--- src/rtl/alu_serial_if.sv ---
// Handshake/operand bundle for the bit-serial ALU.
// The master drives the request and operands; the slave (the ALU) returns status and results.
interface alu_serial_if #(
    parameter int N = 8
);
    logic         start;
    logic [1:0]   op;
    logic [N-1:0] a;
    logic [N-1:0] b;
    logic         busy;
    logic         done;
    logic [N-1:0] result;
    logic         cout;
    logic         zero;
    logic         ovf;

    modport master (
        output start, op, a, b,
        input  busy, done, result, cout, zero, ovf
    );

    modport slave (
        input  start, op, a, b,
        output busy, done, result, cout, zero, ovf
    );
endinterface

--- src/rtl/alu_serial.sv ---
// Bit-serial ALU: ADD/SUB/AND/OR over N-bit operands, one bit per clock, LSB first.
// Operands are captured at start, so the inputs may change freely while RUN is in progress.
// Result and flags are loaded only at the edge that processes the last bit.
module alu_serial #(
    parameter int N = 8
) (
    input  logic          clk,
    input  logic          rst,
    alu_serial_if.slave   bus
);
    localparam int CW = $clog2(N);
    localparam logic [CW-1:0] LAST = CW'(N - 1);

    typedef enum logic [1:0] {IDLE, RUN, DONE} state_t;

    state_t         state_reg, state_next;
    logic [N-1:0]   a_reg, b_reg, shift_reg, result_reg;
    logic [1:0]     op_reg;
    logic [CW-1:0]  cnt_reg;
    logic           carry_reg, cout_reg, zero_reg, ovf_reg;

    logic           accept, last_bit, arith;
    logic           slice_bit, slice_carry;
    logic [N-1:0]   shift_next;

    // A request is honoured only outside RUN; DONE accepts it to allow back-to-back operation.
    assign accept   = (state_reg != RUN) && bus.start;
    assign last_bit = (state_reg == RUN) && (cnt_reg == LAST);
    assign arith    = ~op_reg[1];

    // State register.
    always_ff @(posedge clk or posedge rst) begin
        if (rst) state_reg <= IDLE;
        else     state_reg <= state_next;
    end

    // Next-state logic: RUN lasts exactly N edges, DONE lasts one cycle.
    always_comb begin
        state_next = state_reg;
        case (state_reg)
            IDLE:    if (bus.start) state_next = RUN;
            RUN:     if (cnt_reg == LAST) state_next = DONE;
            DONE:    state_next = bus.start ? RUN : IDLE;
            default: state_next = IDLE;
        endcase
    end

    // One-bit slice; SUB sees b already inverted, with the initial carry of 1 supplying the +1.
    always_comb begin
        slice_bit   = 1'b0;
        slice_carry = 1'b0;
        case (op_reg)
            2'b00, 2'b01: begin
                slice_bit   = a_reg[0] ^ b_reg[0] ^ carry_reg;
                slice_carry = (a_reg[0] & b_reg[0]) | (carry_reg & (a_reg[0] ^ b_reg[0]));
            end
            2'b10:   slice_bit = a_reg[0] & b_reg[0];
            default: slice_bit = a_reg[0] | b_reg[0];
        endcase
    end

    assign shift_next = {slice_bit, shift_reg[N-1:1]};

    // Operand capture, serial datapath and the result/flag load on the last bit.
    always_ff @(posedge clk or posedge rst) begin
        if (rst) begin
            a_reg      <= '0;
            b_reg      <= '0;
            op_reg     <= '0;
            cnt_reg    <= '0;
            carry_reg  <= 1'b0;
            shift_reg  <= '0;
            result_reg <= '0;
            cout_reg   <= 1'b0;
            zero_reg   <= 1'b0;
            ovf_reg    <= 1'b0;
        end else if (accept) begin
            a_reg     <= bus.a;
            b_reg     <= (bus.op == 2'b01) ? ~bus.b : bus.b;
            op_reg    <= bus.op;
            cnt_reg   <= '0;
            carry_reg <= (bus.op == 2'b01);
            shift_reg <= '0;
        end else if (state_reg == RUN) begin
            a_reg     <= a_reg >> 1;
            b_reg     <= b_reg >> 1;
            shift_reg <= shift_next;
            carry_reg <= slice_carry;
            cnt_reg   <= cnt_reg + CW'(1);
            if (last_bit) begin
                result_reg <= shift_next;
                cout_reg   <= slice_carry;
                // carry_reg is the carry into the MSB while the MSB is processed.
                ovf_reg    <= arith & (carry_reg ^ slice_carry);
                zero_reg   <= (shift_next == '0);
            end
        end
    end

    assign bus.busy   = (state_reg == RUN);
    assign bus.done   = (state_reg == DONE);
    assign bus.result = result_reg;
    assign bus.cout   = cout_reg;
    assign bus.zero   = zero_reg;
    assign bus.ovf    = ovf_reg;
endmodule

--- src/flat_wrapper.sv ---
// flat-port wrapper written by rule: the top's interface ports become plain ports
module alu_serial_flat 
#(
    parameter int N = 8
)
  (clk, rst, bus_start, bus_op, bus_a, bus_b, bus_busy, bus_done, bus_result, bus_cout, bus_zero, bus_ovf);
  alu_serial_if #(.N(N)) bus_i ();
  input  logic clk;
  input  logic rst;
  input wire logic [$bits(bus_i.start)-1:0] bus_start;
  input wire logic [$bits(bus_i.op)-1:0] bus_op;
  input wire logic [$bits(bus_i.a)-1:0] bus_a;
  input wire logic [$bits(bus_i.b)-1:0] bus_b;
  output wire logic [$bits(bus_i.busy)-1:0] bus_busy;
  output wire logic [$bits(bus_i.done)-1:0] bus_done;
  output wire logic [$bits(bus_i.result)-1:0] bus_result;
  output wire logic [$bits(bus_i.cout)-1:0] bus_cout;
  output wire logic [$bits(bus_i.zero)-1:0] bus_zero;
  output wire logic [$bits(bus_i.ovf)-1:0] bus_ovf;
  assign bus_i.start = bus_start;
  assign bus_i.op = bus_op;
  assign bus_i.a = bus_a;
  assign bus_i.b = bus_b;
  assign bus_busy = bus_i.busy;
  assign bus_done = bus_i.done;
  assign bus_result = bus_i.result;
  assign bus_cout = bus_i.cout;
  assign bus_zero = bus_i.zero;
  assign bus_ovf = bus_i.ovf;
  alu_serial #(.N(N)) u_core (.clk(clk), .rst(rst), .bus(bus_i));
endmodule
--- config.mk ---
export PLATFORM = asap7
export DESIGN_NAME = alu_serial_flat
export DESIGN_NICKNAME = d
export VERILOG_FILES = /design/src/rtl/alu_serial_if.sv /design/src/rtl/alu_serial.sv /design/src/flat_wrapper.sv
export SDC_FILE = /design/constraint.sdc
export NUM_CORES = 1
export LEC_CHECK = 0
export BUFFER_PORTS_ARGS = -buffer_cell BUFx3_ASAP7_75t_R
export CAP_MARGIN = 20
export CORE_MARGIN = 1.2
export CORE_UTILIZATION = 60
export CORNER = TC
export CTS_CLUSTER_DIAMETER = 25
export DETAILED_ROUTE_END_ITERATION = 12
export GPL_TIMING_DRIVEN = 0
export PLACE_DENSITY = 0.84
export SLEW_MARGIN = 10
export SYNTH_ARGS = -nofsm -noshare
export SYNTH_HDL_FRONTEND = slang
export SYNTH_SLANG_ARGS = --single-unit
export TNS_END_PERCENT = 1
--- constraint.sdc ---
# times in ps, capacitances in fF
create_clock -name clk -period 460 [get_ports clk]
set_input_delay 0 -clock clk [delete_from_list [all_inputs] [get_ports clk]]
set_output_delay 0 -clock clk [all_outputs]
set_load 1 [all_outputs]
==> flow_summary.json, run 1 <==
{
  "outcome": "completed",
  "final_cell_mix": "BUFx2 (62), DFFASRHQNx1 (42), TIEHIx1 (42), BUFx3 (33), INVx1 (29)",
  "fp-row-count": 26,
  "relSlewSlack": 0.752,
  "vias_per_cell": 6.07,
  "cts_tree": "done",
  "required_ps": 460,
  "grt_first_pass_wirelength_um": 945,
  "syn_avg_cell_area_um2": 0.151,
  "p_clk_frac": 0.101,
  "switching_share": 0.373,
  "multi_input_area_um2": 12.8,
  "max_cap_violations": 0,
  "start_util": 0.620,
  "htree_levels": 2,
  "grt_max_degree": 24,
  "synth_area_um2": 31.0,
  "period_needed_ps": 299,
  "final_antenna_net_count": 0,
  "cp_slowest_stage_delay_ps": 62,
  "route.vias.total": 2338,
  "die_y_um": 9.59,
  "critPathCaptureType": "output pin",
  "rsz0062_at_grt": "no",
  "drv_slew": 0,
  "yosys.area.top_type": "DFFASRHQNx1",
  "fmax_ghz": 3.35,
  "critPathSlowestCell": "DFFASRHQNx1",
  "antenna_cells": 0,
  "p_int_mw": 0.310,
  "comb_power_share": 0.474,
  "final_area_um2": 41.3,
  "cts_buffers": 5,
  "power.share.sequential": 0.424,
  "critPathArrivalTime_ps": 299,
  "dr.max_layer_used": "M5",
  "drc": 0,
  "wl_um": 565,
  "hp-class": "in -> reg",
  "place.port_buffers": 32,
  "grt_overflow": 0,
  "syn2layout_area_growth_pct": 33.3,
  "period_share": 0.649,
  "clkLatencyLatePin_ps": 54,
  "root_buffer": "BUFx2",
  "drt-m2-wl_um": 179,
  "yosysWarnings": 1,
  "power.leakage_nw": 28.4,
  "m3WireLength_um": 307,
  "clkTransAtPathRegs_ps": 36,
  "cts_sinks": 42,
  "cpLargestDelayFamily": "buffers and inverters",
  "firstDrtPassIters": 4,
  "fillers": 232,
  "dpl_cell_area_um2": 37.4,
  "hold_viol": 0,
  "dr_wl_m4_um": 55,
  "fin_setup_tns_ps": 0,
  "critPathBufInv": 5,
  "die_x_um": 9.59,
  "coreArea_um2": 50.0,
  "power_density_nw_per_um2": 12000,
  "die_area_um2": 91.9,
  "routabilityCongestion": 0.522,
  "peakVddDrop_mv": 3.17,
  "place_hpwl_um": 389,
  "grt_pass1_vias": 2223,
  "synth_area_leaders": "DFFASRHQNx1 (51%), AO21x1 (5.6%), OA211x2 (5.6%), NAND2x1 (5.1%), INVx1 (4.2%)",
  "ys_types": 30,
  "finalSetupViolations": 0,
  "yosysSeqAreaShare": 0.513,
  "worst_slew_pin_slew_ps": 79.2,
  "rrSetupSlack_ps": 172,
  "initialDrtViolationCount": 59,
  "ys_ff_latch": 42,
  "cp-start-kind": "flip-flop",
  "final_common_cell": "BUFx2",
  "routedWlPerCell_um": 1.47,
  "fin_nets": 354,
  "grt_usage": 0.0807,
  "seqCellArea_um2": 15.9,
  "crit_chain": "BUFx2 > INVx1 > NAND2x1 > INVx1 > BUFx2 > BUFx3",
  "drive_gt1_frac": 0.426,
  "critPathMaxFanout": 10,
  "clockBufferDepth": 2,
  "skew_ps": 5.34,
  "switchingPower_mw": 0.184,
  "io_pins": 34,
  "syn_inst": 205,
  "synth_top_area_share": 0.513,
  "setup.worst_path.class": "reg -> out"
}
## Yosys cell counts
| cell | instances |
|---|---|
| OAI21x1 | 10 |
| NOR2x1 | 3 |
| NOR3x1 | 1 |
| AND4x1 | 1 |
| INVx4 | 1 |
| DFFASRHQNx1 | 42 |
| AND3x1 | 5 |
| TIEHIx1 | 1 |
| OAI22x1 | 2 |
| NAND2x1 | 18 |
| AND5x1 | 1 |
| OR3x1 | 7 |
| XNOR2x2 | 1 |
| OA211x2 | 15 |
| BUFx2 | 9 |
| FAx1 | 1 |
| AOI21x1 | 7 |
| AO221x1 | 1 |
| BUFx3 | 1 |
| BUFx6f | 1 |
| AND2x2 | 4 |
| AO22x1 | 1 |
| OA21x2 | 11 |
| OR4x2 | 1 |
| AO21x1 | 20 |
| AO22x2 | 1 |
| INVx1 | 30 |
| MAJx2 | 1 |
| XOR2x2 | 7 |
| OR2x2 | 1 |
## stage by stage
stage | utilization | hold WS [ps] | std cells | worst slack [ps] | total power, mW
after global routing | 0.826 | 1.62 | 385 | 145 | 0.513
after floorplan | - | 10.7 | 246 | 192 | 0.389
after global placement | 0.742 | 26.5 | 330 | 182 | 0.433
after detailed placement | 0.747 | 20.9 | 331 | 180 | 0.437
after CTS | 0.826 | 0.364 | 385 | 162 | 0.494
final | 0.826 | 3.24 | 385 | 161 | 0.494
## kinds of logic (layout without fill, tap and decap cells)
| family | count (synthesis) | count (layout) | share of synthesized area |
|---|---|---|---|
| other cells | 1 | 42 | 0.00141 |
| fa+ha+maj | 2 | 2 | 0.0108 |
| simple gates | 42 | 42 | 0.123 |
| flops | 42 | 42 | 0.513 |
| buf+inv | 42 | 129 | 0.0738 |
| compound gates | 68 | 68 | 0.236 |
| xor+xnor | 8 | 8 | 0.0414 |
## worst paths after layout
| kind | from | to | depth (start not counted) |
|---|---|---|---|
| max | u_core.state_reg[0] | bus_busy | 6 |
| min | bus_start | u_core.state_reg[0] | 4 |
| max reg2reg | u_core.cnt_reg[0] | u_core.bus.zero | 6 |
| min reg2reg | u_core.a_reg[2] | u_core.a_reg[1] | 1 |
| max in group asynchronous | rst | u_core.shift_reg[5] | 6 |
| min in group asynchronous | rst | u_core.op_reg[1] | 6 |
## worst register-to-register path, delay by kind of cell (launching register included)
kind	cells	stage delay, ps
DFF	1	67
buffers and inverters	2	50
and+or+nand+nor	3	134
AOI/OAI and AO/OA	1	24
## layer usage
layer,global-route usage,up-vias
M7,0,-
M5,0.0279,0
M4,0.0236,30
M3,0.180,136
M2,0.159,1281
M6,0,0
M1,-,891
## timing repair
item,CTS,global route
hold buffers,46,0
hold endpoints to repair,60,0
gates resized for setup,0,0
setup buffers,0,0
## layout make-up
type | count | area share
sequential | 42 | 0.385
multi-input combinational | 120 | 0.309
timing repair buffer | 79 | 0.155
tie | 42 | 0.0444
tap | 52 | 0.0367
inverter | 31 | 0.0342
buffer | 11 | 0.0215
clock buffer | 7 | 0.0123
clock inverter | 1 | 0.00176
## power by group through the flow
stage	sequential (mW)	clock, mW	combinational [mW]
after floorplan	0.209	0	0.180
after global placement	0.213	0	0.220
after detailed placement	0.214	0	0.224
after CTS	0.210	0.0501	0.234
after global routing	0.213	0.0535	0.246
final	0.210	0.0501	0.234
(Power assumes the default switching activity.)
==> inputs of run 2 (changes only) <==
--- a/config.mk
+++ b/config.mk
@@ -8,12 +8,12 @@
 export BUFFER_PORTS_ARGS = -buffer_cell BUFx3_ASAP7_75t_R
 export CAP_MARGIN = 20
 export CORE_MARGIN = 1.2
-export CORE_UTILIZATION = 60
+export CORE_UTILIZATION = 52
 export CORNER = TC
 export CTS_CLUSTER_DIAMETER = 25
 export DETAILED_ROUTE_END_ITERATION = 12
 export GPL_TIMING_DRIVEN = 0
-export PLACE_DENSITY = 0.84
+export PLACE_DENSITY = 0.78
 export SLEW_MARGIN = 10
 export SYNTH_ARGS = -nofsm -noshare
 export SYNTH_HDL_FRONTEND = slang
==> constraint.sdc (replaced) <==
# times in ps, capacitances in fF
create_clock -name clk -period 260 [get_ports clk]
set_input_delay 0 -clock clk [delete_from_list [all_inputs] [get_ports clk]]
set_output_delay 0 -clock clk [all_outputs]
set_load 1 [all_outputs]
==> run 2 against run 1 <==
Wire length increased by 0.88%. Utilization is 9.3 points lower. Largest power group unchanged. Count of clock-buffer cells in the layout decreased by 2. Critical endpoint is now u_core.bus.zero. Setup slack worse by 160 ps. Largest cell class unchanged. First-iteration DRC count shrank 41%.
==> flow_summary.json, run 2 (synthesis gave the netlist of run 1 again) <==
{
  "die_x_um": 10.1,
  "routabilityCongestion": 0.511,
  "multi_input_area_um2": 13.0,
  "rrSetupSlack_ps": 6,
  "required_ps": 301,
  "cpLargestDelayFamily": "simple AND/OR/NAND/NOR gates",
  "hold_viol": 0,
  "critPathSlowestCell": "DFFASRHQNx1",
  "route.vias.total": 2334,
  "critPathCaptureType": "flip-flop",
  "final_area_um2": 42.5,
  "grt-busiest-layer": "M2",
  "grt_usage": 0.0742,
  "grt_first_pass_wirelength_um": 954,
  "cts_sinks": 42,
  "dr_wl_m4_um": 58,
  "syn2layout_area_growth_pct": 37.0,
  "fin_ws_ps": 5.95,
  "routedWlPerCell_um": 1.44,
  "finalSetupViolations": 0,
  "io_pins": 34,
  "drive_gt1_frac": 0.453,
  "final_antenna_net_count": 0,
  "drc": 0,
  "fillers": 317,
  "m2_usage": 0.154,
  "critPathMaxFanout": 6,
  "coreArea_um2": 58.0,
  "max_cap_violations": 0,
  "switchingPower_mw": 0.340,
  "final_core_util": 0.733,
  "place_hpwl_um": 392,
  "crit_chain": "OR2x2 > OR4x2 > INVx4 > AND5x2 > AO22x2",
  "die_y_um": 10.1,
  "initialDrtViolationCount": 35,
  "pre_cts_ws_ps": -19.2,
  "hp-class": "in -> reg",
  "die_area_um2": 102,
  "p_int_mw": 0.563,
  "grt_use_m4": 0.0218,
  "root_buffer": "BUFx2",
  "seqCellArea_um2": 15.9,
  "clkLatencyLatePin_ps": 56,
  "skew_ps": 6.04,
  "start_util": 0.535,
  "grt_pass1_vias": 2205,
  "drv_slew": 0,
  "outcome": "completed",
  "p_clk_frac": 0.102,
  "power.leakage_nw": 30.0,
  "comb_power_share": 0.486,
  "drt-m2-wl_um": 196,
  "antenna_cells": 0,
  "fp-row-count": 28,
  "clockBufferDepth": 2,
  "dpl_cell_area_um2": 37.5,
  "finalNonFillerCells": 396,
  "setup.worst_path.class": "reg -> reg",
  "cp_slowest_stage_delay_ps": 82,
  "final_common_cell": "BUFx2",
  "firstDrtPassIters": 4,
  "switching_share": 0.377,
  "period_share": 0.977,
  "grt_max_degree": 24,
  "final_cell_mix": "BUFx2 (60), DFFASRHQNx1 (42), TIEHIx1 (42), BUFx3 (37), INVx1 (26)",
  "cts_tree": "done",
  "critPathArrivalTime_ps": 295,
  "vias_per_cell": 5.89,
  "cp-start-kind": "flip-flop",
  "dp_cells": 335,
  "critPathBufInv": 1,
  "fin_nets": 361,
  "m3WireLength_um": 287,
  "htree_levels": 2,
  "power.share.sequential": 0.413,
  "rsz0062_at_grt": "yes",
  "power_density_nw_per_um2": 21300,
  "whs_ps": 8.37,
  "fmax_ghz": 3.94,
  "cts_buffers": 5,
  "peakVddDrop_mv": 5.45,
  "grt_overflow": 0,
  "period_needed_ps": 254,
  "worst_slew_pin_slew_ps": 95.4,
  "clkTransAtPathRegs_ps": 40,
  "relSlewSlack": 0.702,
  "wl_um": 570,
  "grt_util_m3": 0.152,
  "place.port_buffers": 32
}
-- run 2: final cells by class --
| type | count | area share |
|---|---|---|
| Clock buffer | 5 | 0.00858 |
| Sequential cell | 42 | 0.375 |
| Tap cell | 56 | 0.0384 |
| Tie cell | 42 | 0.0432 |
| Clock inverter | 3 | 0.00583 |
| Timing Repair Buffer | 86 | 0.164 |
| Inverter | 31 | 0.0343 |
| Buffer | 11 | 0.0251 |
| Multi-Input combinational cell | 120 | 0.306 |
-- run 2: routing by layer --
layer,share of wire,up-vias
M1,-,905
M2,0.34,1275
M3,0.50,128
M4,0.10,26
M5,0.051,0
M6,0,0
M7,0,-
-- run 2: path summary, 6_finish.rpt --
check	end	startpoint	depth (start not counted)
hold / removal	u_core.a_reg[1]	bus_a[1]	6
min in group asynchronous	u_core.b_reg[2]	rst	6
hold reg to reg	u_core.a_reg[0]	u_core.a_reg[1]	1
max in group asynchronous	u_core.a_reg[0]	rst	6
setup reg to reg	u_core.bus.zero	u_core.cnt_reg[1]	5
setup / recovery	u_core.bus.zero	u_core.cnt_reg[1]	5
-- run 2: through the flow --
step	TNS [ps]	power (mW)
global placement	-131	0.767
global route	-0.861	0.942
floorplan	-2.05	0.689
CTS	0	0.894
detailed placement	-146	0.775
finish	0	0.904
-- run 2: power groups by stage --
stage	Sequential [mW]	Clock, mW	Combinational (mW)
finish	0.373	0.0919	0.439
global route	0.379	0.0985	0.465
CTS	0.373	0.0933	0.428
detailed placement	0.379	0	0.396
global placement	0.377	0	0.390
floorplan	0.369	0	0.319
-- run 2: timing repair --
item / CTS / global route
resized for setup: 7 / 4
setup endpoints to repair: 22 / 8
pin swaps: 2 / 0
hold buffers: 48 / 0
cloned: 0 / 0
setup buffers: 3 / 2
endpoints found under the hold margin: 43 / 0
-- run 2: worst min-delay path: stages --
cell	delay, ps
BUFx2	15
BUFx3	16
BUFx2	17
NAND2x1	8
OA211x2	23
AOI21x1	8
==> inputs of run 3 (changes only) <==
--- a/config.mk
+++ b/config.mk
@@ -8,12 +8,12 @@
 export BUFFER_PORTS_ARGS = -buffer_cell BUFx3_ASAP7_75t_R
 export CAP_MARGIN = 20
 export CORE_MARGIN = 1.2
-export CORE_UTILIZATION = 52
+export CORE_UTILIZATION = 60
 export CORNER = TC
 export CTS_CLUSTER_DIAMETER = 25
 export DETAILED_ROUTE_END_ITERATION = 12
 export GPL_TIMING_DRIVEN = 0
-export PLACE_DENSITY = 0.78
+export PLACE_DENSITY = 0.84
 export SLEW_MARGIN = 10
 export SYNTH_ARGS = -nofsm -noshare
 export SYNTH_HDL_FRONTEND = slang
==> constraint.sdc (replaced) <==
# times in ps, capacitances in fF
create_clock -name clk -period 310 [get_ports clk]
set_input_delay 0 -clock clk [delete_from_list [all_inputs] [get_ports clk]]
set_output_delay 0 -clock clk [all_outputs]
set_load 1 [all_outputs]
==> run 3 against run 2 <==
Register-to-register slack better by 15 ps. Hold slack worse by 5.5 ps. Non-clock buffer count is 7 lower. Critical path depth is 1 higher. Critical path type unchanged. Via count is 0.94% higher. Global-route usage is 0.64 points higher. Count of clock-buffer cells in the layout is 2 higher. Die area is 10% lower. Combinational power is 21% lower.
==> flow_summary.json, run 3 (synthesis gave the netlist of run 1 again) <==
{
  "outcome": "completed",
  "final_common_cell": "BUFx2",
  "max_cap_violations": 0,
  "drc": 0,
  "grt_overflow": 0,
  "firstDrtPassIters": 4,
  "rrSetupSlack_ps": 21,
  "critPathArrivalTime_ps": 327,
  "postCtsSetupBuffers": 0,
  "grt_usage": 0.0807,
  "rsz0062_at_grt": "no",
  "die_area_um2": 91.9,
  "cts_tree": "done",
  "route.vias.total": 2356,
  "cp-start-kind": "flip-flop",
  "die_y_um": 9.59,
  "hold_depth": 4,
  "final_core_util": 0.826,
  "wl_um": 562,
  "worst-r2r-cell-count": 6,
  "clkLatencyLatePin_ps": 54,
  "required_ps": 349,
  "skew_ps": 5.50,
  "initialDrtViolationCount": 49,
  "place.port_buffers": 32,
  "clkTransAtPathRegs_ps": 36,
  "whs_ps": 2.89,
  "io_pins": 34,
  "final_antenna_net_count": 0,
  "cts_sinks": 42,
  "cts_buffers": 5,
  "start_util": 0.620,
  "r2r-start": "u_core.cnt_reg[0]",
  "relSlewSlack": 0.752,
  "grt_max_degree": 24,
  "grt_pass1_vias": 2223,
  "drv_slew": 0,
  "die_x_um": 9.59,
  "fmax_ghz": 3.47,
  "period_share": 0.931,
  "syn2layout_area_growth_pct": 33.3,
  "peakVddDrop_mv": 4.75,
  "crit_path_end": "u_core.bus.zero",
  "routabilityCongestion": 0.522,
  "finalSetupViolations": 0,
  "fin_nets": 354,
  "hold_viol": 0,
  "fin_setup_tns_ps": 0,
  "power_density_nw_per_um2": 17800,
  "place_hpwl_um": 389,
  "grt_first_pass_wirelength_um": 945,
  "worst_slew_pin_slew_ps": 79.2,
  "clockBufferDepth": 2,
  "hp-class": "in -> reg",
  "power.leakage_nw": 28.5,
  "critPathMaxFanout": 9,
  "vias_per_cell": 6.12,
  "htree_levels": 2,
  "root_buffer": "BUFx2",
  "routedWlPerCell_um": 1.46,
  "r2r_end": "u_core.bus.zero",
  "setup.worst_path.class": "reg -> reg",
  "coreArea_um2": 50.0,
  "startpoint": "u_core.cnt_reg[0]",
  "final_cell_mix": "BUFx2 (61), DFFASRHQNx1 (42), TIEHIx1 (42), BUFx3 (34), INVx1 (29)",
  "critPathCaptureType": "flip-flop",
  "antenna_cells": 0,
  "fp-row-count": 26,
  "drive_gt1_frac": 0.426,
  "period_needed_ps": 289
}
==> run 3: timing repair <==
item                       in CTS  in global routing
hold buffers                   46                  0
hold endpoints to repair       60                  0
resized for setup               0                  1
setup endpoints to repair       0                  1
==> run 3: worst min path at each step <==
stage | end | slack (ps) | startpoint
global route | u_core.state_reg[0] | 2 | bus_start
global placement | u_core.op_reg[0] | 27 | bus_op[0]
floorplan | u_core.op_reg[1] | 11 | bus_op[1]
CTS | u_core.state_reg[0] | 0.4 | bus_start
finish | u_core.state_reg[0] | 3 | bus_start
detailed placement | u_core.bus.ovf | 21 | rst
==> run 3: where the power goes <==
part	internal (mW)	leakage [nW]	switching, mW
clock network	0.0241	0.554	0.0504
logic	0.180	20.9	0.169
registers	0.257	7.06	0.0547
total	0.461	28.5	0.274
==> run 3: final cells by class <==
class	instances	area, um2
sequential	42	15.9
multi-input combinational	120	12.8
fill	232	8.69
timing repair buffer	79	6.42
tie	42	1.84
tap	52	1.52
inverter	31	1.41
buffer	11	0.904
clock buffer	7	0.510
clock inverter	1	0.0729
==> run 3: routing by layer <==
| layer | GRT usage | wire, um |
|---|---|---|
| M7 | 0 | 0 |
| M6 | 0 | 0 |
| M4 | 0.0236 | 59 |
| M2 | 0.159 | 175 |
| M5 | 0.0279 | 23 |
| M3 | 0.180 | 304 |
==> run 3: stage by stage <==
step                      instance area (um2)  setup WS (ps)  instances  power [mW]
after floorplan                          32.8           42.1        246       0.577
after global placement                   37.1           31.8        330       0.642
after detailed placement                 37.4           30.4        331       0.649
after CTS                                41.3           11.9        385       0.733
after global routing                     41.3           6.45        385       0.762
final                                    41.3           21.4        385       0.735
==> run 3: worst max-delay path, stage by stage, from the launching register on <==
cell         delay, ps
DFFASRHQNx1         67
BUFx6f              25
OR2x2               26
OR4x2               62
INVx4               23
AND5x1              45
AO22x2              23
